`config.mk`:
```
export PLATFORM = asap7
export DESIGN_NAME = bus_debug_scratch_responder_flat
export DESIGN_NICKNAME = d
export VERILOG_FILES = /design/src/rtl/bus_debug_scratch_responder_pkg.sv /design/src/rtl/bus_debug_scratch_responder_if.sv /design/src/rtl/bus_debug_scratch_responder_scratch_ram.sv /design/src/rtl/bus_debug_scratch_responder.sv /design/src/flat_wrapper.sv
export SDC_FILE = /design/constraint.sdc
export NUM_CORES = 2
export LEC_CHECK = 0
export BUFFER_PORTS_ARGS = -buffer_cell BUFx2_ASAP7_75t_R
export CAP_MARGIN = 10
export CORE_MARGIN = 1.5
export CORE_UTILIZATION = 58
export CORNER = WC
export DETAILED_ROUTE_END_ITERATION = 12
export PLACE_DENSITY = 0.85
export SKIP_LAST_GASP = 1
export SYNTH_ARGS = -nofsm -noshare
export SYNTH_HDL_FRONTEND = slang
export SYNTH_HIERARCHICAL = 1
export SYNTH_MINIMUM_KEEP_SIZE = 0
export SYNTH_SLANG_ARGS = --single-unit
```
`constraint.sdc`:
```
# times in ps, capacitances in fF
create_clock -name system_clock -period 960 [get_ports system_clock]
set_clock_uncertainty 20 [all_clocks]
set_input_delay 96 -clock system_clock [delete_from_list [all_inputs] [get_ports system_clock]]
set_output_delay 96 -clock system_clock [all_outputs]
set_load 3 [all_outputs]
```
`src/rtl/bus_debug_scratch_responder_pkg.sv`:
```
// Shared definitions for the debug scratch responder: FSM encodings, default
// window base, beat counter width and the burst range check.
package bus_debug_scratch_responder_pkg;

   localparam logic [31:0] DEFAULT_BASE_ADDR = 32'h5000_0000;
   localparam int          CNT_W             = 8;

   localparam logic [2:0] ENC_IDLE        = 3'd0;
   localparam logic [2:0] ENC_READ        = 3'd1;
   localparam logic [2:0] ENC_READ_END    = 3'd2;
   localparam logic [2:0] ENC_WRITE       = 3'd3;
   localparam logic [2:0] ENC_WRITE_DRAIN = 3'd4;
   localparam logic [2:0] ENC_ERROR       = 3'd5;

   typedef enum logic [2:0] {
      ST_IDLE        = ENC_IDLE,
      ST_READ        = ENC_READ,
      ST_READ_END    = ENC_READ_END,
      ST_WRITE       = ENC_WRITE,
      ST_WRITE_DRAIN = ENC_WRITE_DRAIN,
      ST_ERROR       = ENC_ERROR
   } state_t;

   // Integer arithmetic so the sum never wraps: a burst must end inside the RAM.
   function automatic logic burstOverruns(input int firstIdx, input int lastOffset,
                                          input int wordAddrBits);
      return (firstIdx + lastOffset) > ((1 << wordAddrBits) - 1);
   endfunction

endpackage

```
`src/rtl/bus_debug_scratch_responder_if.sv`:
```
// System bus seen by a single target: initiator-driven *IN signals and
// responder-driven *OUT signals.
interface bus_debug_scratch_responder_if;
   import bus_debug_scratch_responder_pkg::*;

   logic [31:0]      address_dataIN;
   logic [3:0]       byte_enablesIN;
   logic [CNT_W-1:0] burst_sizeIN;
   logic             read_n_writeIN;
   logic             begin_transactionIN;
   logic             end_transactionIN;
   logic             data_validIN;
   logic             busyIN;

   logic [31:0]      address_dataOUT;
   logic             end_transactionOUT;
   logic             data_validOUT;
   logic             busyOUT;
   logic             errorOUT;

   modport master (
      output address_dataIN, byte_enablesIN, burst_sizeIN, read_n_writeIN,
             begin_transactionIN, end_transactionIN, data_validIN, busyIN,
      input  address_dataOUT, end_transactionOUT, data_validOUT, busyOUT, errorOUT
   );

   modport slave (
      input  address_dataIN, byte_enablesIN, burst_sizeIN, read_n_writeIN,
             begin_transactionIN, end_transactionIN, data_validIN, busyIN,
      output address_dataOUT, end_transactionOUT, data_validOUT, busyOUT, errorOUT
   );

endinterface

```
`src/rtl/bus_debug_scratch_responder_scratch_ram.sv`:
```
// Single-port-style scratch RAM: one-cycle synchronous read, byte-enabled
// synchronous write, written so block RAM inference is straightforward.
module bus_scratch_ram #(
   parameter int ADDR_BITS = 6
) (
   input  logic                 clk,
   input  logic [ADDR_BITS-1:0] i_rdAddr,
   output logic [31:0]          o_rdData,
   input  logic                 i_wrEn,
   input  logic [ADDR_BITS-1:0] i_wrAddr,
   input  logic [3:0]           i_wrBe,
   input  logic [31:0]          i_wrData
);

   logic [31:0] r_mem [0:(1 << ADDR_BITS) - 1];

   always_ff @(posedge clk) begin
      if (i_wrEn) begin
         for (int b = 0; b < 4; b++) begin
            if (i_wrBe[b]) begin
               r_mem[i_wrAddr][8*b +: 8] <= i_wrData[8*b +: 8];
            end
         end
      end
      o_rdData <= r_mem[i_rdAddr];
   end

endmodule

```
`src/rtl/bus_debug_scratch_responder.sv`:
```
// Bus target serving single/burst reads and writes from a scratch RAM inside a
// fixed address window; all outputs are zero unless this target is responding.
module bus_debug_scratch_responder
   import bus_debug_scratch_responder_pkg::*;
#(
   parameter logic [31:0] BASE_ADDR      = DEFAULT_BASE_ADDR,
   parameter int          WORD_ADDR_BITS = 6
) (
   input  logic                          system_clock,
   input  logic                          system_reset,
   bus_debug_scratch_responder_if.slave  bus
);

   localparam int TAG_LSB = WORD_ADDR_BITS + 2;

   state_t                    r_state;
   state_t                    w_nextState;
   logic [WORD_ADDR_BITS-1:0] r_idx;
   logic [WORD_ADDR_BITS-1:0] w_nextIdx;
   logic [WORD_ADDR_BITS-1:0] w_reqIdx;
   logic [WORD_ADDR_BITS-1:0] w_rdAddr;
   logic [CNT_W-1:0]          r_remaining;
   logic [CNT_W-1:0]          w_nextRemaining;
   logic                      r_rnw;
   logic                      w_nextRnw;
   logic [3:0]                r_be;
   logic [3:0]                w_nextBe;
   logic                      r_dataValid;
   logic                      w_nextDataValid;
   logic                      r_endOut;
   logic                      w_nextEnd;
   logic                      r_errorOut;
   logic                      w_nextError;
   logic                      w_hit;
   logic                      w_reqError;
   logic                      w_wrEn;
   logic [31:0]               w_rdData;

   assign w_reqIdx   = bus.address_dataIN[TAG_LSB-1:2];
   assign w_hit      = bus.begin_transactionIN &&
                       (bus.address_dataIN[31:TAG_LSB] == BASE_ADDR[31:TAG_LSB]);
   assign w_reqError = (bus.address_dataIN[1:0] != 2'b00) ||
                       burstOverruns(int'(w_reqIdx), int'(bus.burst_sizeIN), WORD_ADDR_BITS);

   always_comb begin
      w_nextState     = r_state;
      w_nextIdx       = r_idx;
      w_nextRemaining = r_remaining;
      w_nextRnw       = r_rnw;
      w_nextBe        = r_be;
      w_nextDataValid = 1'b0;
      w_nextEnd       = 1'b0;
      w_nextError     = 1'b0;
      w_rdAddr        = r_idx;
      w_wrEn          = 1'b0;

      unique case (r_state)
         ST_IDLE: begin
            if (w_hit) begin
               w_nextIdx       = w_reqIdx;
               w_nextRemaining = bus.burst_sizeIN;
               w_nextRnw       = bus.read_n_writeIN;
               w_nextBe        = bus.byte_enablesIN;
               if (w_reqError) begin
                  w_nextState = ST_ERROR;
                  w_nextEnd   = 1'b1;
                  w_nextError = 1'b1;
               end else if (bus.read_n_writeIN) begin
                  w_nextState = ST_READ;
               end else begin
                  w_nextState = ST_WRITE;
               end
            end
         end

         // The RAM address runs one beat ahead so an accepted beat is followed
         // immediately by the next word; a stalled beat re-reads the same word.
         ST_READ: begin
            if (bus.end_transactionIN) begin
               w_nextState = ST_IDLE;
            end else if (!r_dataValid || bus.busyIN) begin
               w_nextDataValid = 1'b1;
            end else if (r_remaining == '0) begin
               w_nextState = ST_READ_END;
               w_nextEnd   = 1'b1;
            end else begin
               w_nextIdx       = r_idx + WORD_ADDR_BITS'(1);
               w_nextRemaining = r_remaining - CNT_W'(1);
               w_rdAddr        = r_idx + WORD_ADDR_BITS'(1);
               w_nextDataValid = 1'b1;
            end
         end

         ST_READ_END: begin
            w_nextState = ST_IDLE;
         end

         ST_WRITE: begin
            if (bus.data_validIN) begin
               w_wrEn    = 1'b1;
               w_nextIdx = r_idx + WORD_ADDR_BITS'(1);
               if (r_remaining == '0) begin
                  w_nextState = ST_WRITE_DRAIN;
               end else begin
                  w_nextRemaining = r_remaining - CNT_W'(1);
               end
            end
            if (bus.end_transactionIN) begin
               w_nextState = ST_IDLE;
            end
         end

         ST_WRITE_DRAIN: begin
            if (bus.end_transactionIN) begin
               w_nextState = ST_IDLE;
            end
         end

         ST_ERROR: begin
            w_nextState = r_rnw ? ST_IDLE : ST_WRITE_DRAIN;
         end

         default: begin
            w_nextState = ST_IDLE;
         end
      endcase
   end

   always_ff @(posedge system_clock or posedge system_reset) begin
      if (system_reset) begin
         r_state     <= ST_IDLE;
         r_idx       <= '0;
         r_remaining <= '0;
         r_rnw       <= 1'b0;
         r_be        <= '0;
         r_dataValid <= 1'b0;
         r_endOut    <= 1'b0;
         r_errorOut  <= 1'b0;
      end else begin
         r_state     <= w_nextState;
         r_idx       <= w_nextIdx;
         r_remaining <= w_nextRemaining;
         r_rnw       <= w_nextRnw;
         r_be        <= w_nextBe;
         r_dataValid <= w_nextDataValid;
         r_endOut    <= w_nextEnd;
         r_errorOut  <= w_nextError;
      end
   end

   bus_scratch_ram #(
      .ADDR_BITS (WORD_ADDR_BITS)
   ) u_ram (
      .clk      (system_clock),
      .i_rdAddr (w_rdAddr),
      .o_rdData (w_rdData),
      .i_wrEn   (w_wrEn),
      .i_wrAddr (r_idx),
      .i_wrBe   (r_be),
      .i_wrData (bus.address_dataIN)
   );

   // The RAM output register only reaches the shared bus while a beat is valid.
   assign bus.address_dataOUT    = r_dataValid ? w_rdData : 32'h0;
   assign bus.data_validOUT      = r_dataValid;
   assign bus.end_transactionOUT = r_endOut;
   assign bus.errorOUT           = r_errorOut;
   assign bus.busyOUT            = 1'b0;

endmodule

```
`src/flat_wrapper.sv`:
```
// flat-port wrapper written by rule: the top's interface ports become plain ports
module bus_debug_scratch_responder_flat import bus_debug_scratch_responder_pkg::*;
#(
   parameter logic [31:0] BASE_ADDR      = DEFAULT_BASE_ADDR,
   parameter int          WORD_ADDR_BITS = 6
)
  (system_clock, system_reset, bus_address_dataIN, bus_byte_enablesIN, bus_burst_sizeIN, bus_read_n_writeIN, bus_begin_transactionIN, bus_end_transactionIN, bus_data_validIN, bus_busyIN, bus_address_dataOUT, bus_end_transactionOUT, bus_data_validOUT, bus_busyOUT, bus_errorOUT);
  bus_debug_scratch_responder_if bus_i ();
  input  logic system_clock;
  input  logic system_reset;
  input wire logic [$bits(bus_i.address_dataIN)-1:0] bus_address_dataIN;
  input wire logic [$bits(bus_i.byte_enablesIN)-1:0] bus_byte_enablesIN;
  input wire logic [$bits(bus_i.burst_sizeIN)-1:0] bus_burst_sizeIN;
  input wire logic [$bits(bus_i.read_n_writeIN)-1:0] bus_read_n_writeIN;
  input wire logic [$bits(bus_i.begin_transactionIN)-1:0] bus_begin_transactionIN;
  input wire logic [$bits(bus_i.end_transactionIN)-1:0] bus_end_transactionIN;
  input wire logic [$bits(bus_i.data_validIN)-1:0] bus_data_validIN;
  input wire logic [$bits(bus_i.busyIN)-1:0] bus_busyIN;
  output wire logic [$bits(bus_i.address_dataOUT)-1:0] bus_address_dataOUT;
  output wire logic [$bits(bus_i.end_transactionOUT)-1:0] bus_end_transactionOUT;
  output wire logic [$bits(bus_i.data_validOUT)-1:0] bus_data_validOUT;
  output wire logic [$bits(bus_i.busyOUT)-1:0] bus_busyOUT;
  output wire logic [$bits(bus_i.errorOUT)-1:0] bus_errorOUT;
  assign bus_i.address_dataIN = bus_address_dataIN;
  assign bus_i.byte_enablesIN = bus_byte_enablesIN;
  assign bus_i.burst_sizeIN = bus_burst_sizeIN;
  assign bus_i.read_n_writeIN = bus_read_n_writeIN;
  assign bus_i.begin_transactionIN = bus_begin_transactionIN;
  assign bus_i.end_transactionIN = bus_end_transactionIN;
  assign bus_i.data_validIN = bus_data_validIN;
  assign bus_i.busyIN = bus_busyIN;
  assign bus_address_dataOUT = bus_i.address_dataOUT;
  assign bus_end_transactionOUT = bus_i.end_transactionOUT;
  assign bus_data_validOUT = bus_i.data_validOUT;
  assign bus_busyOUT = bus_i.busyOUT;
  assign bus_errorOUT = bus_i.errorOUT;
  bus_debug_scratch_responder #(.BASE_ADDR(BASE_ADDR), .WORD_ADDR_BITS(WORD_ADDR_BITS)) u_core (.system_clock(system_clock), .system_reset(system_reset), .bus(bus_i));
endmodule
```
`asap7_excerpts/config.mk`:
```
# From asap7/config.mk (excerpt)
# The design's config.mk overrides what is set with ?=.
export DONT_USE_CELLS          = *x1p*_ASAP7* *xp*_ASAP7*
export DONT_USE_CELLS          += SDF* ICG*
export IO_PLACER_H             ?= M4
export IO_PLACER_V             ?= M5
export MIN_ROUTING_LAYER       ?= M2
export MIN_CLK_ROUTING_LAYER   ?= M4
export MAX_ROUTING_LAYER       ?= M7
```
`asap7_excerpts/tech.lef`:
```
# From asap7/lef/asap7_tech_1x_201209.lef (excerpt)
LAYER M2
  TYPE ROUTING ;
  DIRECTION HORIZONTAL ;
  WIDTH 0.018 ;
  PITCH 0.045 0.036 ;
END M2
LAYER M3
  TYPE ROUTING ;
  DIRECTION VERTICAL ;
  PITCH 0.036 ;
  WIDTH 0.018 ;
END M3
LAYER M4
  TYPE ROUTING ;
  DIRECTION HORIZONTAL ;
  PITCH 0.048 ;
  WIDTH 0.024 ;
END M4
LAYER M5
  TYPE ROUTING ;
  DIRECTION VERTICAL ;
  PITCH 0.048 ;
  WIDTH 0.024 ;
END M5
LAYER M6
  TYPE ROUTING ;
  DIRECTION HORIZONTAL ;
  PITCH 0.064 ;
  WIDTH 0.032 ;
END M6
LAYER M7
  TYPE ROUTING ;
  DIRECTION VERTICAL ;
  PITCH 0.064 ;
  WIDTH 0.032 ;
  TYPE ROUTING ;
  DIRECTION VERTICAL ;
END M7
# From asap7/lef/asap7sc7p5t_28_R_1x_220121a.lef (excerpt)
SITE asap7sc7p5t
  CLASS CORE ;
  SIZE 0.054 BY 0.270 ;
END asap7sc7p5t
```
`asap7_excerpts/setRC.tcl`:
```
# From asap7/setRC.tcl (excerpt)
# Resistance in kohm and capacitance in fF, per um of wire. Final timing uses extracted values instead.
set_layer_rc -layer M2 -resistance 4.62311E-02 -capacitance 1.84542E-01
set_layer_rc -layer M3 -resistance 3.63251E-02 -capacitance 1.53955E-01
set_layer_rc -layer M4 -resistance 2.03083E-02 -capacitance 1.89434E-01
set_layer_rc -layer M5 -resistance 1.93005E-02 -capacitance 1.71593E-01
set_layer_rc -layer M6 -resistance 1.18619E-02 -capacitance 1.76146E-01
set_layer_rc -layer M7 -resistance 1.25311E-02 -capacitance 1.47030E-01
set_wire_rc -signal -resistance 3.23151E-02 -capacitance 1.73323E-01
set_wire_rc -clock -resistance 5.13971E-02 -capacitance 1.44549E-01
```
`asap7_excerpts/cells.lib`:
```
/* An excerpt, not the whole library; the values are those that the flow read. It holds, for a
   selection of cell families, the type with the most instances after synthesis. It also covers part
   of the worst setup path after synthesis. Delay tables are given for some arcs of that path. Where
   several tables fit an arc's edges, the slowest sets its delay; tables that set no delay on this
   path are left out. Further tables are examples, with their first few index points only. Units and
   nominal conditions, the same in each file, are given once. Everything else is left out. */
/* asap7/lib/NLDM/asap7sc7p5t_AO_RVT_SS_nldm_211120.lib.gz */
library (asap7sc7p5t_AO_RVT_SS_nldm_211120) {
  delay_model : table_lookup;
  capacitive_load_unit (1,ff);
  leakage_power_unit : "1pW";
  time_unit : "1ps";
  voltage_unit : "1V";
  input_threshold_pct_fall : 50;
  input_threshold_pct_rise : 50;
  nom_temperature : 100;
  nom_voltage : 0.63;
  output_threshold_pct_fall : 50;
  output_threshold_pct_rise : 50;
  slew_lower_threshold_pct_fall : 10;
  slew_lower_threshold_pct_rise : 10;
  slew_upper_threshold_pct_fall : 90;
  slew_upper_threshold_pct_rise : 90;
  operating_conditions (PVT_0P63V_100C) {
    process : 1;
    temperature : 100;
    voltage : 0.63;
  }
  lu_table_template (delay_template_7x7_x1) {
    variable_1 : input_net_transition;
    variable_2 : total_output_net_capacitance;
  }
  cell (AO21x1_ASAP7_75t_R) {
    area : 0.08748;
    leakage_power () {
      value : 1595.57;
    }
    pin (Y) {
      direction : output;
      function : "(A1 * A2) + (B)";
      timing () {
        related_pin : "A1";
        timing_sense : positive_unate;
        timing_type : combinational;
        cell_fall (delay_template_7x7_x1) {
          index_1 ("5, 10, 20, 40, 80, 160, 320");
          index_2 ("0.72, 1.44, 2.88, 5.76, 11.52, 23.04, 46.08");
          values ( \
            "29.6565, 34.2718, 42.2126, 56.7013, 84.7795, 140.547, 251.876", \
            "31.0481, 35.7188, 43.6294, 58.1717, 86.1846, 141.979, 253.294", \
            "33.9511, 38.566, 46.5066, 61.0042, 89.1069, 144.897, 256.216", \
            "39.9389, 44.5827, 52.5318, 67.0777, 95.1715, 150.938, 262.283", \
            "48.8057, 53.6596, 61.813, 76.6121, 104.773, 160.547, 271.89", \
            "60.6474, 65.8104, 74.2481, 89.0821, 117.506, 173.534, 284.867", \
            "76.6073, 82.1976, 91.075, 106.172, 134.459, 190.638, 302.371" \
          );
        }
      }
    }
    pin (A1) {
      direction : input;
      capacitance : 0.514506;
    }
    pin (A2) {
      direction : input;
      capacitance : 0.528252;
    }
    pin (B) {
      direction : input;
      capacitance : 0.529141;
    }
  }
}
/* asap7/lib/NLDM/asap7sc7p5t_INVBUF_RVT_SS_nldm_220122.lib.gz */
library (asap7sc7p5t_INVBUF_RVT_SS_nldm_211120) {
  lu_table_template (delay_template_7x7_x1) {
    variable_1 : input_net_transition;
    variable_2 : total_output_net_capacitance;
  }
  cell (BUFx2_ASAP7_75t_R) {
    area : 0.0729;
    leakage_power () {
      value : 1885.9;
    }
    pin (Y) {
      direction : output;
      function : "A";
      timing () {
        related_pin : "A";
        timing_sense : positive_unate;
        timing_type : combinational;
        cell_rise (delay_template_7x7_x1) {
          index_1 ("5, 10, 20, 40, 80, 160, 320");
          index_2 ("1.44, 2.88, 5.76, 11.52, 23.04, 46.08, 92.16");
          values ( \
            "24.4071, 29.7048, 39.3654, 58.0474, 95.0163, 168.819, 316.285", \
            "26.3042, 31.6256, 41.1868, 59.9505, 96.839, 170.67, 318.201", \
            "29.897, 35.1704, 44.8399, 63.53, 100.531, 174.337, 321.807", \
            "36.702, 41.9959, 51.6744, 70.2806, 107.291, 181.112, 328.579", \
            "46.8935, 52.3365, 62.1418, 80.8792, 117.768, 191.583, 339.081", \
            "60.9308, 66.7068, 76.5867, 95.437, 132.318, 205.994, 353.48", \
            "79.8397, 86.3696, 96.8407, 115.442, 152.355, 226.391, 373.977" \
          );
        }
      }
    }
    pin (A) {
      direction : input;
      capacitance : 0.5065;
    }
  }
}
/* asap7/lib/NLDM/asap7sc7p5t_OA_RVT_SS_nldm_211120.lib.gz */
library (asap7sc7p5t_OA_RVT_SS_nldm_211120) {
  lu_table_template (delay_template_7x7_x1) {
    variable_1 : input_net_transition;
    variable_2 : total_output_net_capacitance;
  }
  cell (OA211x2_ASAP7_75t_R) {
    area : 0.11664;
    pin (Y) {
      direction : output;
      function : "(A1 * B * C) + (A2 * B * C)";
      timing () {
        related_pin : "B";
        timing_sense : positive_unate;
        timing_type : combinational;
        when : "(A1 * A2 * C)";
        cell_fall (delay_template_7x7_x1) {
          index_1 ("5, 10, 20, 40, 80, 160, 320");
          index_2 ("1.44, 2.88, 5.76, 11.52, 23.04, 46.08, 92.16");
          values ( \
            "52.6754, 58.8834, 68.6641, 84.8274, 114.046, 170.411, 282.341", \
            "54.3689, 60.5942, 70.3764, 86.6268, 115.854, 172.225, 284.156", \
            "57.5715, 63.7942, 73.5612, 89.8033, 119.07, 175.448, 287.356", \
            "64.5959, 70.8144, 80.6286, 96.8584, 126.142, 182.533, 294.458", \
            "79.7972, 85.8514, 95.6142, 111.83, 141.093, 197.478, 309.389", \
            "105.545, 112.206, 122.343, 138.857, 168.102, 224.511, 336.308", \
            "141.372, 148.87, 160.256, 177.742, 207.79, 264.297, 376.009" \
          );
        }
      }
    }
    pin (A1) {
      direction : input;
      capacitance : 0.452518;
    }
    pin (A2) {
      direction : input;
      capacitance : 0.481403;
    }
    pin (B) {
      direction : input;
      capacitance : 0.364942;
    }
    pin (C) {
      direction : input;
      capacitance : 0.375156;
    }
  }
}
/* asap7/lib/NLDM/asap7sc7p5t_SEQ_RVT_SS_nldm_220123.lib */
library (asap7sc7p5t_SEQ_RVT_SS_nldm_220123) {
  power_lut_template (passive_power_template_7x1) {
    variable_1 : input_transition_time;
  }
  cell (DFFHQNx1_ASAP7_75t_R) {
    area : 0.2916;
    leakage_power () {
      value : 3148.24;
    }
    pin (QN) {
      direction : output;
      function : "IQN";
    }
    pin (CLK) {
      direction : input;
      capacitance : 0.446638;
      internal_power () {
        when : "(!D * !QN)";
        fall_power (passive_power_template_7x1) {
          index_1 ("5, 10, 20");
          values ( \
            "0.451302, 0.449199, 0.445102" \
          );
        }
      }
    }
    pin (D) {
      direction : input;
      capacitance : 0.524726;
    }
    ff (IQN,IQNN) {
      clocked_on : "CLK";
      next_state : "!D";
    }
  }
}
/* asap7/lib/NLDM/asap7sc7p5t_SIMPLE_RVT_SS_nldm_211120.lib.gz */
library (asap7sc7p5t_SIMPLE_RVT_SS_nldm_211120) {
  power_lut_template (power_template_7x7_x1) {
    variable_1 : input_transition_time;
    variable_2 : total_output_net_capacitance;
  }
  cell (NAND2x1_ASAP7_75t_R) {
    area : 0.08748;
    leakage_power () {
      value : 1019.9;
    }
    pin (Y) {
      direction : output;
      function : "(!A) + (!B)";
      internal_power () {
        related_pin : "B";
        rise_power (power_template_7x7_x1) {
          index_1 ("5, 10, 20");
          index_2 ("0.72, 1.44, 2.88");
          values ( \
            "0.154834, 0.159677, 0.1632", \
            "0.148475, 0.154539, 0.158739", \
            "0.143537, 0.146808, 0.152931" \
          );
        }
      }
    }
    pin (A) {
      direction : input;
      capacitance : 0.924899;
    }
    pin (B) {
      direction : input;
      capacitance : 0.924444;
    }
  }
  cell (NOR2x1_ASAP7_75t_R) {
    area : 0.08748;
    leakage_power () {
      value : 1352.53;
    }
    pin (Y) {
      direction : output;
      function : "(!A * !B)";
    }
    pin (A) {
      direction : input;
      capacitance : 0.940205;
    }
    pin (B) {
      direction : input;
      capacitance : 0.955654;
    }
  }
}
```
# The excerpt's cells in the synthesized netlist
# lib_cell count area_um2
set synth_cell_usage {}
lappend synth_cell_usage {DFFHQNx1 2080 606.528}
lappend synth_cell_usage {NAND2x1 1631 142.680}
lappend synth_cell_usage {AO21x1 1456 127.371}
lappend synth_cell_usage {NOR2x1 1180 103.226}
lappend synth_cell_usage {BUFx2 1100 80.190}
lappend synth_cell_usage {OA211x2 862 100.544}
lappend synth_cell_usage {{types not in the excerpt (36)} 3115 283.377}
lappend synth_cell_usage {total 11424 1443.916}

# Slew, load and delay along the worst setup path after synthesis
# No wires, ideal clock.
dict set report synth_path_start {
  kind {register -> register}
  launch_clk_at_ps 0.0
}
# lib_cell pins edges input_slew_ps fanout load_cap_fF cell_delay_ps out_arrival_ps
set synth_path_arcs {}
lappend synth_path_arcs {DFFASRHQNx1 {CLK -> QN} {rise -> fall} 0.0 1 0.51 75.7 75.7}
lappend synth_path_arcs {BUFx2 {A -> Y} {fall -> fall} 32.1 7 4.66 46.7 122.5}
lappend synth_path_arcs {INVx1 {A -> Y} {fall -> rise} 30.5 9 4.86 46.0 168.5}
lappend synth_path_arcs {AND3x1 {B -> Y} {rise -> rise} 74.0 3 1.39 54.2 222.7}
lappend synth_path_arcs {BUFx2 {A -> Y} {rise -> rise} 30.6 10 5.25 46.8 269.5}
lappend synth_path_arcs {AND4x1 {C -> Y} {rise -> rise} 42.9 2 1.39 56.4 325.8}
lappend synth_path_arcs {XNOR2x2 {B -> Y} {rise -> fall} 33.9 2 1.17 58.6 384.5}
lappend synth_path_arcs {BUFx3 {A -> Y} {fall -> fall} 18.6 10 6.33 39.6 424.1}
lappend synth_path_arcs {BUFx2 {A -> Y} {fall -> fall} 28.2 10 3.89 43.3 467.4}
lappend synth_path_arcs {BUFx2 {A -> Y} {fall -> fall} 26.8 10 3.60 42.0 509.3}
lappend synth_path_arcs {OA211x2 {B -> Y} {fall -> fall} 25.4 1 0.54 55.6 564.9}
lappend synth_path_arcs {OA21x2 {A2 -> Y} {fall -> fall} 19.9 1 0.51 36.8 601.7}
lappend synth_path_arcs {OR4x1 {B -> Y} {fall -> fall} 13.3 1 0.51 53.2 654.9}
lappend synth_path_arcs {AO21x1 {A1 -> Y} {fall -> fall} 20.6 1 0.36 31.8 686.7}
lappend synth_path_arcs {OA211x2 {B -> Y} {fall -> fall} 13.0 1 0.51 51.3 738.0}
lappend synth_path_arcs {BUFx2 {A -> Y} {fall -> fall} 19.7 1 0.52 29.9 767.9}
dict set report synth_path_end {
  t_arrival_ps 767.9
  t_required_ps 931.5
  slack_ps 163.7
}

==> reports/metrics.cfg <==
[floorplan]
fp.coreArea_um2=2480
rows=184
dieHeight_um=52.9
start_util_pct=58.3
die_area_um2=2800
ios=87
dieWidth_um=52.9

[timing]
tns_ps=0
holdWs_ps=19.4
slew_headroom_pct=8.50
post-route-min-period_ps=938
setup_viol=0
max_freq_mhz=1070
fin_crit_sh_pct=97.7
timing.final.hold_violations=0
max_slew.worst_pin.slew_ps=293
finalMaxSlewViolations=0
grt_setup_unrepaired=no

[yosys]
synth_warnings=34
synthCells=11400
ys_async_sr_fraction_pct=1.19
yosysTopAreaCellShare_pct=42.0
postSynthAreaPerCell_um2=0.126
synth_seq_area_share_pct=42.7
ys_types=42
synth.top_cells.by_count=DFFHQNx1, NAND2x1, AO21x1
netlist_top_cells_area=DFFHQNx1, NAND2x1, AO21x1
synth.cell_area_um2=1440
ys_ff_latch=2105
yosys.area.top_type=DFFHQNx1
synth.most_common_cell=DFFHQNx1
ys.flop_type=DFFHQNx1

[power_and_ir_drop]
p_leak_nw=18800
comb_power_share_pct=34.0
p_clk_share_pct=31.3
p_int_mw=4.09
powerDensity_nw_per_um2=4150
vdd_drop_max_uv=4270
power.switching_mw=1.97
seq_power_share_pct=34.7
p_sw_share_pct=32.4

[job]
cap_violations=0

[clock_tree]
numCtsBuffers=112
clock_sinks=2105
cts-hold-fix-buffers=51
clock-root-buffer=BUFx16f
cts_tree=built
cts_setup_buffers=0
cts.clk_slew.worst_paths_ps=23
clk_path_buf_depth=3
clock_latency_ps=149
cts_resized=0
htree_levels=3

[route]
vias=100000
wl_per_cell_um=3.07
first_pass_iters=6
viasPerCell=8.91
ant_nets=0
drcViolationCount=0
finalWirelength_mm=34.5
dr.first_iter.drc_count=2703

[outcome]
status=finished, final reports clean

[worst_setup_path]
reg2reg_setup_slack_ps=22
crit_chain=OR3x1, AOI21x1, AND3x1, XNOR2x2, INVx8, AND2x4, BUFx5, OA211x2, OR4x1, AO21x1, OA211x2
slowest_stage=DFFASRHQNx1
reg2reg_to=u_core/u_ram/o_rdData[6]$_DFF_P_
critPathKind=reg2reg
cp_num_buf_inv=2
crit_path_end_kind=flip-flop
cp.required_ps=1070
reg2reg_from=u_core/bus.data_validOUT$_DFF_PP0_
worst_path_most_repeated_cell=OA211x2
cp-start-kind=flip-flop
path_max_fanout=36
crit_arrival_ps=1048
path_delay_family=simple AND/OR/NAND/NOR gates
slowest_delay_ps=115
reg2regPathDepth=11

[global_routing]
grt_overflow=0
track_usage_pct=14.2
grt_start_max_net_pins=79
grt_pass1_wl_mm=50.6
grt_pass1_vias=88400

[cells_and_area]
seq_area_um2=616
fin_cells=11200
final_layout_size_suffix_gt1_share_pct=25.2
antenna_cells=0
layout.nets=10700
multi_input_area_um2=700
area_growth_pct=1.39
fillers=11200

[worst_hold_path]
hold_path.class=in2async

[placement]
io_buffers=85
dp_cells=11000
place.gp.congestion=0.596
hpwl_mm=21.3

final cells by class:
| type | count | share of cell area [%] |
|---|---|---|
| Multi-Input combinational cell | 7305 | 47.8 |
| Sequential cell | 2105 | 42.1 |
| Clock buffer | 177 | 4.33 |
| Inverter | 784 | 2.37 |
| Timing Repair Buffer | 350 | 2.16 |
| Tap cell | 461 | 0.918 |
| Clock inverter | 33 | 0.280 |
| Tie cell | 26 | 0.0777 |
logic make-up (layout without fill, tap and decap cells):
| kind of cell | after synthesis | count (layout) | share of synthesized area, % |
|---|---|---|---|
| XOR/XNOR | 9 | 9 | 0.100 |
| AND/OR/NAND/NOR | 3829 | 3829 | 23.6 |
| AO/OA/AOI/OAI | 3467 | 3467 | 24.8 |
| buffers and inverters | 2012 | 1344 | 8.87 |
| other | 2 | 26 | 0.00606 |
| flip-flops | 2105 | 2105 | 42.7 |
sequential cells by signal, indices dropped and copies added, names as in the netlist:
signal                         count
u_core/bus.data_validOUT           1
u_core/r_be                        4
u_core/bus.end_transactionOUT      1
u_core/r_remaining                 8
u_core/u_ram/o_rdData             32
u_core/bus.errorOUT                1
u_core/u_ram/r_mem              2048
u_core/r_idx                       6
u_core/r_state                     3
u_core/r_rnw                       1
worst register-to-register path: cells and delay by family (launching register included):
family | cells | stage delay [ps]
AND/OR/NAND/NOR | 4 | 281
XOR/XNOR | 1 | 89
buffers and inverters | 2 | 156
AO/OA/AOI/OAI | 4 | 259
flip-flops | 1 | 115
worst max path at each step:
stage	cells past startpoint	slack, ps	endpoint	startpoint
CTS	13	59	u_core/u_ram/o_rdData[28]$_DFF_P_	u_core/r_remaining[4]$_DFFE_PP0P_
global placement	12	77	u_core/u_ram/o_rdData[6]$_DFF_P_	bus_end_transactionIN
detailed placement	12	68	u_core/u_ram/o_rdData[6]$_DFF_P_	bus_end_transactionIN
finish	11	22	u_core/u_ram/o_rdData[6]$_DFF_P_	u_core/bus.data_validOUT$_DFF_PP0_
global route	13	22	u_core/u_ram/o_rdData[19]$_DFF_P_	u_core/r_remaining[0]$_DFFE_PP0P_
floorplan	15	164	u_core/u_ram/o_rdData[30]$_DFF_P_	u_core/r_state[0]$_DFFE_PP0P_
power by group through the flow:
stage	sequential, mW	clock, mW	combinational [mW]
2_1_floorplan	2.17	0	1.70
3_3_place_gp	2.17	0	2.01
3_5_place_dp	2.17	0	2.02
4_1_cts	2.11	1.90	2.03
5_1_grt	2.11	1.95	2.11
6_report	2.11	1.90	2.07
routing by layer:
layer | track usage (%) | wire (µm)
M2 | 32.7 | 11100
M4 | 4.46 | 5720
M3 | 29.0 | 16600
M5 | 2.94 | 1090
M6 | 0.0951 | 48
M7 | 0.0316 | 8
layout by cell type, fill, tap and decap left out, types with 15 or more instances in the layout:
master	count
OR2x2	120
OR4x1	196
OAI21x1	23
OA211x2	862
NAND2x1	1631
TIEHIx1	25
INVx3	20
AND3x1	182
DFFHQNx1	2080
BUFx6f	48
AO33x2	35
BUFx2	201
BUFx3	79
OR5x1	32
AND2x2	205
AO21x1	1455
AND4x1	115
DFFASRHQNx1	25
INVx1	779
NOR2x1	1180
AOI211x1	101
BUFx10	21
AO221x1	15
OA21x2	891
AOI21x1	38
BUFx24	123
BUFx5	32
OR3x1	163
metrics by stage:
stage / worst slack (ps) / power [mW] / util (%) / cell area [µm²]
2_1_floorplan: 164 / 3.87 / - / 1440
3_3_place_gp: 77.3 / 4.18 / 56.3 / 1390
3_5_place_dp: 67.6 / 4.19 / 56.3 / 1390
4_1_cts: 58.9 / 6.03 / 59.1 / 1460
5_1_grt: 21.6 / 6.17 / 59.1 / 1460
6_report: 22.0 / 6.08 / 59.1 / 1460
(Power assumes the default switching activity.)
